`config.mk`:
```
export PLATFORM = ihp-sg13g2
export DESIGN_NAME = led_sel_ctrl
export DESIGN_NICKNAME = d
export VERILOG_FILES = /design/src/rtl/led_sel_ctrl.sv
export SDC_FILE = /design/constraint.sdc
export NUM_CORES = 1
export LEC_CHECK = 0
export BUFFER_PORTS_ARGS = -buffer_cell sg13g2_buf_2
export CAP_MARGIN = 20
export CORE_ASPECT_RATIO = 1.1
export CORE_MARGIN = 20
export CORE_UTILIZATION = 40
export DETAILED_ROUTE_END_ITERATION = 10
export PLACE_DENSITY = 0.56
export SYNTH_ARGS = -nofsm -noshare
export SYNTH_HDL_FRONTEND = slang
export SYNTH_SLANG_ARGS = --single-unit
```
`constraint.sdc`:
```
create_clock -name clk -period 3.15 [get_ports clk]
set_input_delay 0.1575 -clock clk [delete_from_list [all_inputs] [get_ports clk]]
set_output_delay 0.1575 -clock clk [all_outputs]
set_load 0.01 [all_outputs]
```
`src/rtl/led_sel_ctrl.sv`:
```
// led_sel_ctrl
//   Front-end control for the LED driver. Two raw push-buttons are
//   synchronised (2 flops each) and debounced (a level change is accepted
//   after DEB_CYCLES consecutive stable cycles). A two-state mode FSM then
//   drives the 3-bit select bus:
//     MANUAL : sel is a binary counter stepped by each step-button press.
//     AUTO   : sel is a one-hot chaser advanced every TICK_CYCLES clocks.
//   A mode-button press toggles between the two modes.
//
//   Optional build macro LED_SEL_BOUNCE_EN: when defined, the AUTO chaser
//   ping-pongs (001 -> 010 -> 100 -> 010 -> 001 ...) instead of rotating.
//
// Ports
//   clk       in   system clock, rising edge
//   rst       in   synchronous reset, active-high
//   btn_step  in   raw step button (asynchronous, active-high)
//   btn_mode  in   raw mode button (asynchronous, active-high)
//   sel       out  [2:0] registered LED select bus
//   auto_mode out  registered mode flag, 1 = AUTO, 0 = MANUAL
module led_sel_ctrl #(
    parameter int DEB_CYCLES  = 1_000_000,
    parameter int TICK_CYCLES = 25_000_000
) (
    input  logic       clk,
    input  logic       rst,
    input  logic       btn_step,
    input  logic       btn_mode,
    output logic [2:0] sel,
    output logic       auto_mode
);

    localparam int            DW        = $clog2(DEB_CYCLES);
    localparam int            TW        = $clog2(TICK_CYCLES);
    localparam logic [DW-1:0] DEB_LAST  = DW'(DEB_CYCLES - 1);
    localparam logic [TW-1:0] TICK_LAST = TW'(TICK_CYCLES - 1);

    // Button lanes: bit 0 = step, bit 1 = mode.
    localparam int B_STEP = 0;
    localparam int B_MODE = 1;

    typedef enum logic {
        S_MANUAL = 1'b0,
        S_AUTO   = 1'b1
    } state_t;

    logic [1:0]    meta_q, sync_q;
    logic [1:0]    db_q, db_d;
    logic [DW-1:0] cnt_q [2];
    logic [DW-1:0] cnt_d [2];
    logic [1:0]    press;

    state_t        state_q, state_d;
    logic [2:0]    sel_q, sel_d;
    logic [TW-1:0] presc_q, presc_d;
`ifdef LED_SEL_BOUNCE_EN
    logic          dir_up_q, dir_up_d;
`endif

    // Debouncers. The press pulse is combinational so the FSM acts on the
    // very edge where the debounced level commits 0->1.
    always_comb begin
        for (int i = 0; i < 2; i++) begin
            db_d[i]  = db_q[i];
            cnt_d[i] = cnt_q[i];
            press[i] = 1'b0;
            if (sync_q[i] == db_q[i]) begin
                cnt_d[i] = '0;
            end else if (cnt_q[i] == DEB_LAST) begin
                db_d[i]  = sync_q[i];
                cnt_d[i] = '0;
                press[i] = sync_q[i];
            end else begin
                cnt_d[i] = cnt_q[i] + DW'(1);
            end
        end
    end

    // Mode FSM. A mode press always takes priority over a step press and
    // over a chaser tick landing on the same edge.
    always_comb begin
        state_d  = state_q;
        sel_d    = sel_q;
        presc_d  = presc_q;
`ifdef LED_SEL_BOUNCE_EN
        dir_up_d = dir_up_q;
`endif
        case (state_q)
            S_MANUAL: begin
                if (press[B_MODE]) begin
                    state_d  = S_AUTO;
                    sel_d    = 3'b001;
                    presc_d  = '0;
`ifdef LED_SEL_BOUNCE_EN
                    dir_up_d = 1'b1;
`endif
                end else if (press[B_STEP]) begin
                    sel_d = sel_q + 3'd1;
                end
            end
            S_AUTO: begin
                if (press[B_MODE]) begin
                    state_d = S_MANUAL;
                    presc_d = '0;
                end else if (presc_q == TICK_LAST) begin
                    presc_d = '0;
`ifdef LED_SEL_BOUNCE_EN
                    // Reverse at either end of the bar.
                    if (dir_up_q) begin
                        if (sel_q == 3'b100) begin
                            sel_d    = 3'b010;
                            dir_up_d = 1'b0;
                        end else begin
                            sel_d = {sel_q[1:0], 1'b0};
                        end
                    end else begin
                        if (sel_q == 3'b001) begin
                            sel_d    = 3'b010;
                            dir_up_d = 1'b1;
                        end else begin
                            sel_d = {1'b0, sel_q[2:1]};
                        end
                    end
`else
                    sel_d = {sel_q[1:0], sel_q[2]};
`endif
                end else begin
                    presc_d = presc_q + TW'(1);
                end
            end
            default: state_d = S_MANUAL;
        endcase
    end

    always_ff @(posedge clk) begin
        if (rst) begin
            meta_q   <= '0;
            sync_q   <= '0;
            db_q     <= '0;
            for (int i = 0; i < 2; i++) cnt_q[i] <= '0;
            state_q  <= S_MANUAL;
            sel_q    <= '0;
            presc_q  <= '0;
`ifdef LED_SEL_BOUNCE_EN
            dir_up_q <= 1'b1;
`endif
        end else begin
            meta_q   <= {btn_mode, btn_step};
            sync_q   <= meta_q;
            db_q     <= db_d;
            for (int i = 0; i < 2; i++) cnt_q[i] <= cnt_d[i];
            state_q  <= state_d;
            sel_q    <= sel_d;
            presc_q  <= presc_d;
`ifdef LED_SEL_BOUNCE_EN
            dir_up_q <= dir_up_d;
`endif
        end
    end

    assign sel       = sel_q;
    assign auto_mode = (state_q == S_AUTO);

endmodule

```
==> metrics.cfg, run 1 <==
[logic_synthesis]
synthCells=415
syn-cell-area_um2=7174
netlist-cell-type-count=36
ys_seq_area_frac=0.5121
yosysWarnings=1
ys_seq_elements=75
syn_area_per_cell_um2=17.29

[placed_design]
place_congestion=0.4690
placed_cells=485
dpl.hpwl_um=7003
place.port_buffers=7

[setup_path]
crit_arrival_ns=1.85
worst_path_max_delay_cell=nor4_2
path_common_cell=nor4_2
crit_fanout=8
reg2reg_from=cnt_q[0][26]
startpoint=cnt_q[0][26]
path_class=flop to flop
max_stage_delay_ns=0.35
end_kind=flop
critPathLaunchType=flop
critPathRequiredTime_ns=3.36
worstPathCellList=nor4_2 -> nand4_1 -> nor4_2 -> o21ai_1 -> buf_1 -> or3_1 -> a21oi_2

[route]
ant_nets=0
drc=0
drtIter0Drc=144
wl_metal3_um=4085
wire_per_inst_um=18.97
vias=2850
wl_metal4_um=136
wirelength_um=9714
vias_per_cell=5.566
wl_metal2_um=5493
first_pass_iters=4

[power]
ir_drop_v=0.002508
power.density_nw_per_um2=241.8
power_leakage_nw=604.0

[floorplan]
core-area_um2=17310
io_pins=8
nWellTaps=0
dieArea_um2=30260
initial_core_util=0.4145
die_x_um=167.7
std_cell_rows=36
dieHeight_um=180.5

[clocking]
h-tree-depth=4
clk_pin_slew_ns=0.03
clock_latency_ns=0.33
cts_sinks=75
clock-root-buffer=buf_4
cts_buffer_depth=2
cts_tree=built
cts_made_buffers=17
cts_setup_buffers=0

[status]
status=finished with violations
failed_checks=max-fanout violations

[grt]
overflow=0
antenna_found_initial=0
grt_max_degree=17
grt_first_pass_wirelength_um=16010
track_usage=0.04504
grt_pass1_vias=2893

[timing]
period_minus_slack_ns=1.634
fmax_ghz=0.6120
rsz0062_at_grt=false
finalMaxSlewViolations=0
hold_viol=0
skew_ns=0.006082
slew-limit-headroom=0.8491
drv_fanout=1
finalSetupTns_ns=0
min_period_over_period=0.5187
setup_viol=0
tightest_slew_ns=0.3783

[cells_and_area]
antenna_cells=0
instances_no_fill=512
drive_gt1_frac=0.06836
area_growth_pct=13.33
nFillCells=1020
finalNetCount=513

[min_path]
hold_class=flop to flop
hp-start=meta_q[0]

[run]
cap_violations=0

[stage by stage]
step           instance area [um^2]  worst slack, ns  power (W)  utilization  hold WS, ns
5_1_grt                        8130            1.372   0.002023       0.4697       0.2629
3_3_place_gp                   7630            1.540   0.001331       0.4408       0.2506
6_report                       8130            1.516   0.001966       0.4697       0.2582
2_1_floorplan                  7711            1.827   0.001327            -       0.2464
4_1_cts                        8130            1.484   0.001988       0.4697       0.2594
3_5_place_dp                   7630            1.514   0.001331       0.4408       0.2492
[critical path, delay by kind of cell, from the launching register on]
family          cells  cell delay (ns)
flops               1             0.21
simple gates        4             0.92
buf+inv             1             0.17
compound gates      2             0.21
[layer usage]
layer   part of all wire  GRT usage
Metal4             0.014          0
Metal2              0.57     0.1146
Metal3              0.42    0.07048
Metal5                 0          0
[final timing paths]
check	to	slack, ns	cells after the start
worst max-delay path	presc_q[16]	1.52	7
worst min-delay path	sync_q[0]	0.26	1
worst max register to register	presc_q[16]	1.52	7
worst min register to register	sync_q[0]	0.26	1
[cell usage in the layout (no fill, tap or decap), types with 3 or more instances in the layout]
| cell | synthesis | routed |
|---|---|---|
| mux2_1 | 3 | 3 |
| and3_1 | 4 | 4 |
| nand2_1 | 27 | 27 |
| nor3_1 | 8 | 8 |
| nor4_2 | 4 | 4 |
| nand3_1 | 24 | 24 |
| a21oi_1 | 15 | 15 |
| or3_1 | 9 | 9 |
| xnor2_1 | 21 | 21 |
| inv_1 | 9 | 14 |
| and4_1 | 10 | 10 |
| dlygate4sd3_1 | 0 | 5 |
| dfrbpq_1 | 75 | 75 |
| xor2_1 | 34 | 34 |
| buf_8 | 2 | 16 |
| or2_1 | 4 | 4 |
| and2_1 | 6 | 6 |
| nand2b_1 | 11 | 11 |
| nor2_1 | 64 | 64 |
| nor4_1 | 6 | 6 |
| o21ai_1 | 12 | 12 |
| buf_2 | 6 | 7 |
| nand4_1 | 17 | 17 |
| tiehi | 1 | 75 |
| nor2b_1 | 11 | 11 |
| buf_1 | 12 | 12 |
| a221oi_1 | 3 | 3 |
| or4_1 | 4 | 4 |
[sequential cells by signal, summed over array words and instances, names as in the netlist]
signal	flops
db_q	2
cnt_q	40
auto_mode	1
meta_q	2
sel	3
sync_q	2
presc_q	25
[cells in the mapped netlist, drive strengths merged]
cell type / count / area (um^2)
dfrbpq: 75 / 3674
nor2: 66 / 486.3
xor2: 34 / 493.5
nand2: 27 / 196.0
nand3: 24 / 217.7
buf: 23 / 232.2
xnor2: 21 / 304.8
nand4: 17 / 185.1
a21oi: 16 / 150.6
o21ai: 12 / 108.9
nand2b: 11 / 99.79
nor2b: 11 / 99.79
and4: 10 / 145.2
inv: 10 / 56.25
nor3: 10 / 105.2
nor4: 10 / 152.4
or3: 9 / 114.3
and2: 6 / 54.43
or2: 5 / 47.17
and3: 4 / 50.80
or4: 4 / 58.06
a221oi: 3 / 43.55
mux2: 3 / 54.43
a21o: 1 / 12.70
a22oi: 1 / 10.85
nand3b: 1 / 12.70
tiehi: 1 / 7.258
[cell type report]
class                      instances  area (um^2)  area share
sequential                        75         3674      0.4519
multi-input combinational        306         3204      0.3941
tie                               75        544.3     0.06695
clock buffer                      17        391.9     0.04820
timing repair buffer              24        232.2     0.02857
inverter                          10        56.25    0.006918
clock inverter                     5        27.22    0.003347
[repair_timing]
action | 4_1_cts | 5_1_grt
resized for setup | 0 | 0
hold buffers | 5 | 0
endpoints found under the hold margin | 5 | 0
[cell families after synthesis]
group / after synthesis / share of synthesized area
AOI/OAI and AO/OA: 33 / 0.04552
buffers and inverters: 33 / 0.04021
DFF: 75 / 0.5121
muxes: 3 / 0.007587
xor gates and xnor gates: 55 / 0.1113
and+or+nand+nor: 215 / 0.2822
other: 1 / 0.001012
[power by group]
part / switching [W] / total (W) / internal [W]
Combinational: 0.0000195 / 0.0000287 / 0.00000915
Sequential: 0.00000159 / 0.00129 / 0.00129
Clock: 0.000256 / 0.000643 / 0.000387
Total: 0.000277 / 0.00197 / 0.00169
Power figures use the tool's default switching activity.
==> run 2, diff against run 1 <==
--- a/config.mk
+++ b/config.mk
@@ -11,7 +11,7 @@
 export CORE_MARGIN = 20
 export CORE_UTILIZATION = 40
 export DETAILED_ROUTE_END_ITERATION = 10
-export PLACE_DENSITY = 0.56
+export PLACE_DENSITY = 0.58
 export SYNTH_ARGS = -nofsm -noshare
 export SYNTH_HDL_FRONTEND = slang
 export SYNTH_SLANG_ARGS = --single-unit
==> constraint.sdc (replaced) <==
create_clock -name clk -period 1.4 [get_ports clk]
set_input_delay 0.07 -clock clk [delete_from_list [all_inputs] [get_ports clk]]
set_output_delay 0.07 -clock clk [all_outputs]
set_load 0.01 [all_outputs]
==> metrics.cfg, run 2 (synthesized netlist as in run 1, its figures left out) <==
[timing]
slew-limit-headroom=0.9230
rsz0062_at_grt=true
drv_fanout=1
period_minus_slack_ns=1.339
setup_viol=0
finalMaxSlewViolations=0
finalSetupTns_ns=0
hold_viol=0
skew_ns=0.002714
fmax_ghz=0.7469
tightest_slew_ns=0.1931
min_period_over_period=0.9563

[status]
status=finished with violations
failed_checks=max-fanout violations

[floorplan]
std_cell_rows=36
initial_core_util=0.4145
nWellTaps=0
core-area_um2=17310
io_pins=8
dieHeight_um=180.5
die_x_um=167.7
dieArea_um2=30260

[power]
p_sw_w=0.0006196
pwr-share-seq=0.658
ir_drop_v=0.007761
switching_share=0.1401
power.share.clock=0.326
power.density_nw_per_um2=508.8
power_frac_comb=0.016
internal-power_w=0.003804
power_leakage_nw=572.4

[cells_and_area]
area_growth_pct=21.19
fin_util=0.5023
largest_reg_flops=40
regMostFlops=cnt_q
final_common_cell=tiehi
drive_gt1_frac=0.1140
antenna_cells=0
layout_common_cells=75 x tiehi, 72 x dfrbpq_1, 64 x nor2_1
final_area_um2=8695
finalNetCount=571

[run]
cap_violations=0

[grt]
overflow=0
track_usage=0.04971
antenna_found_initial=0
grt_first_pass_wirelength_um=17610
grt_max_degree=17
grt_pass1_vias=3057

[route]
wl_metal4_um=204
wl_metal3_um=4140
wl_metal2_um=6107
wire_per_inst_um=18.34
first_pass_iters=4
vias=3043
drtIter0Drc=140
ant_nets=0
wirelength_um=10450
vias_per_cell=5.339
drc=0

[clocking]
h-tree-depth=4
clock-root-buffer=buf_4
cts_made_buffers=17
cts_sinks=75
clock_latency_ns=0.33
cts_buffer_depth=2
cts_tree=built
clk_pin_slew_ns=0.03

[min_path]
hold_class=flop to flop

[setup_path]
crit_fanout=7
end_kind=flop
critPathRequiredTime_ns=1.61
path_class=flop to flop
crit_arrival_ns=1.55
critPathLaunchType=flop

[placed_design]
placed_cell_area_um2=7982
dpl.hpwl_um=7672
place_congestion=0.4691
place.port_buffers=7

-- run 2: final timing paths --
| kind | start | endpoint | slack, ns | cells past startpoint |
|---|---|---|---|---|
| setup / recovery | presc_q[1] | presc_q[22] | 0.06 | 6 |
| hold / removal | meta_q[0] | sync_q[0] | 0.26 | 1 |
| setup reg to reg | presc_q[1] | presc_q[22] | 0.06 | 6 |
| hold reg to reg | meta_q[0] | sync_q[0] | 0.26 | 1 |
-- run 2: power by group through the flow --
| stage | Combinational (W) | Clock [W] | Sequential (W) |
|---|---|---|---|
| floorplan | 0.0000451 | 0 | 0.00294 |
| global placement | 0.0000575 | 0 | 0.00294 |
| detailed placement | 0.0000580 | 0 | 0.00294 |
| CTS | 0.0000664 | 0.00148 | 0.00291 |
| global route | 0.0000817 | 0.00158 | 0.00291 |
| finish | 0.0000707 | 0.00144 | 0.00291 |
-- run 2: repair_timing --
item	CTS	global route
endpoints found under the hold margin	5	0
gates resized for setup	0	20
setup buffers	0	15
hold buffers	5	0
endpoints found under the setup margin	0	39
-- run 2: routing by layer --
| metal | track usage | part of all wire | vias to the layer above |
|---|---|---|---|
| Metal1 | - | - | 1703 |
| Metal2 | 0.1318 | 0.58 | 1294 |
| Metal3 | 0.07311 | 0.40 | 46 |
| Metal4 | 0.0007406 | 0.020 | 0 |
| Metal5 | 0 | 0 | - |
-- run 2: area by class of cell --
type,count,area (um^2)
clock inverters,5,27.22
multi-input cells,306,3253
flip-flops and latches,75,3680
fillers,1005,8615
clock buffers,17,391.9
repair buffers,82,742.1
inverters,10,56.25
tie cells,75,544.3
-- run 2: through the flow --
step / std cells / total power [W] / hold WS [ns] / worst slack [ns]
after CTS: 555 / 0.004460 / 0.2543 / 0.005128
after detailed placement: 528 / 0.002999 / 0.2283 / 0.02210
after global routing: 570 / 0.004575 / 0.2504 / -0.03620
after global placement: 528 / 0.002998 / 0.2267 / 0.05185
final: 570 / 0.004424 / 0.2593 / 0.06117
after floorplan: 489 / 0.002985 / 0.1601 / 0.07693
-- run 2: worst max-delay path: stages (launching register included) --
cell and delay [ns]:
dfrbpq_1 0.22, nand3_1 0.18, nor4_2 0.24, and3_2 0.24
nand4_1 0.13, or3_1 0.15, a21oi_1 0.07
==> run 3, diff against run 2 <==
--- a/config.mk
+++ b/config.mk
@@ -11,7 +11,7 @@
 export CORE_MARGIN = 20
 export CORE_UTILIZATION = 40
 export DETAILED_ROUTE_END_ITERATION = 10
-export PLACE_DENSITY = 0.58
+export PLACE_DENSITY = 0.56
 export SYNTH_ARGS = -nofsm -noshare
 export SYNTH_HDL_FRONTEND = slang
 export SYNTH_SLANG_ARGS = --single-unit
==> constraint.sdc (replaced) <==
create_clock -name clk -period 1.35 [get_ports clk]
set_input_delay 0.0675 -clock clk [delete_from_list [all_inputs] [get_ports clk]]
set_output_delay 0.0675 -clock clk [all_outputs]
set_load 0.01 [all_outputs]
==> metrics.cfg, run 3 (synthesized netlist as in run 1, its figures left out) <==
[timing]
slew-limit-headroom=0.9118
finalMaxSlewViolations=0
hold_viol=0
skew_ns=0.005551
tightest_slew_ns=0.2211
setup_viol=0
rsz0062_at_grt=true
fmax_ghz=0.7688
finalSetupTns_ns=0
min_period_over_period=0.9635
period_minus_slack_ns=1.301
drv_fanout=1

[clocking]
cts_buffer_depth=2
h-tree-depth=4
cts_made_buffers=17
cts_tree=built
clock-root-buffer=buf_4
clock_latency_ns=0.34
cts_sinks=75
clk_pin_slew_ns=0.03

[route]
wl_metal3_um=4341
vias_per_cell=5.163
vias=3139
wire_per_inst_um=17.79
ant_nets=0
drtIter0Drc=99
wl_metal4_um=242
wirelength_um=10820
drc=0
first_pass_iters=4
wl_metal2_um=6230
maxUsedRoutingLayer=Metal4

[setup_path]
max_stage_delay_ns=0.18
path_class=flop to flop
critPathLaunchType=flop
worst_path_max_delay_cell=dfrbpq_1
end_kind=flop
crit_arrival_ns=1.52
path_common_cell=buf_2
critPathRequiredTime_ns=1.57
reg2reg_from=cnt_q[0][31]
worstPathCellList=nor4_2 -> nand4_1 -> buf_2 -> nor4_2 -> buf_2 -> o21ai_1 -> buf_2 -> or3_1 -> a21oi_2
crit_fanout=8
cp_top_family=simple AND/OR/NAND/NOR gates
crit_buf_inv=3
startpoint=cnt_q[0][31]

[placed_design]
dpl.hpwl_um=7818
placed_cells=553
place_congestion=0.4675
place.port_buffers=7

[floorplan]
nWellTaps=0
dieArea_um2=30260
dieHeight_um=180.5
die_x_um=167.7
core-area_um2=17310
std_cell_rows=36
io_pins=8
initial_core_util=0.4145

[cells_and_area]
area_growth_pct=24.91
finalNetCount=609
nFillCells=1020
final_common_cell=buf_1
antenna_cells=0
instances_no_fill=608
layout_common_cells=96 x buf_1, 75 x tiehi, 70 x dfrbpq_1
largest_reg_flops=40
regMostFlops=cnt_q
drive_gt1_frac=0.1151
seq_area_um2=3683
multiInputGateArea_um2=3297

[power]
switching_share=0.1408
power_frac_comb=0.016
power_leakage_nw=550.7
ir_drop_v=0.005647
pwr-share-seq=0.658
power.density_nw_per_um2=512.2
p_sw_w=0.0006464
power.share.clock=0.327
internal-power_w=0.003943

[grt]
grt_pass1_vias=3129
grt_max_degree=17
track_usage=0.05078
antenna_found_initial=0
grt_first_pass_wirelength_um=17820
overflow=0

[run]
cap_violations=0

[min_path]
hold_class=input pin to flop
hp-start=btn_step

[status]
failed_checks=max-fanout violations
status=finished with violations

-- run 3: path summary, 6_finish.rpt --
kind,slack (ns),cells past startpoint,to
max,0.05,9,presc_q[14]
min,0.25,3,meta_q[0]
max reg2reg,0.05,9,presc_q[14]
min reg2reg,0.26,1,sync_q[0]
-- run 3: power groups by stage --
stage | clock [W] | combinational (W) | sequential (W)
2_1_floorplan | 0 | 0.0000468 | 0.00305
3_3_place_gp | 0 | 0.0000600 | 0.00305
5_1_grt | 0.00165 | 0.0000837 | 0.00301
6_report | 0.00150 | 0.0000725 | 0.00302
4_1_cts | 0.00156 | 0.0000657 | 0.00302
3_5_place_dp | 0 | 0.0000604 | 0.00305
-- run 3: cell type report --
class / instances / area share
clock buffers: 17 / 0.04373
clock inverters: 5 / 0.003037
inverters: 10 / 0.006277
multi-input cells: 306 / 0.3679
flip-flops and latches: 75 / 0.4110
tie cells: 75 / 0.06074
repair buffers: 120 / 0.1073
-- run 3: per-stage QoR --
stage | utilization | power [W] | area (um^2) | hold slack, ns | setup WS (ns)
final | 0.5177 | 0.004590 | 8961 | 0.2537 | 0.04929
after global routing | 0.5177 | 0.004745 | 8961 | 0.2197 | -0.08615
after CTS | 0.4990 | 0.004641 | 8637 | 0.2329 | 0.004730
after detailed placement | 0.4700 | 0.003109 | 8136 | 0.2253 | -0.04570
after global placement | 0.4700 | 0.003109 | 8136 | 0.2212 | -0.06023
after floorplan | - | 0.003096 | 7711 | 0.1576 | 0.02693
-- run 3: routing by layer --
metal	global-route usage	vias to the layer above
Metal1	-	1782
Metal2	0.1342	1322
Metal4	0	0
Metal3	0.07562	35
Metal5	0	-
-- run 3: repair_timing --
action	in CTS	in global routing
pin swaps	7	35
endpoints found under the setup margin	9	45
hold endpoints to repair	5	0
hold buffers	3	0
gates resized for setup	3	25
setup buffers	3	29
-- run 3: tightest hold or removal path, stage by stage --
cell and delay [ns]:
dlygate4sd3_1 0.36, buf_2 0.07, nor2b_1 0.06
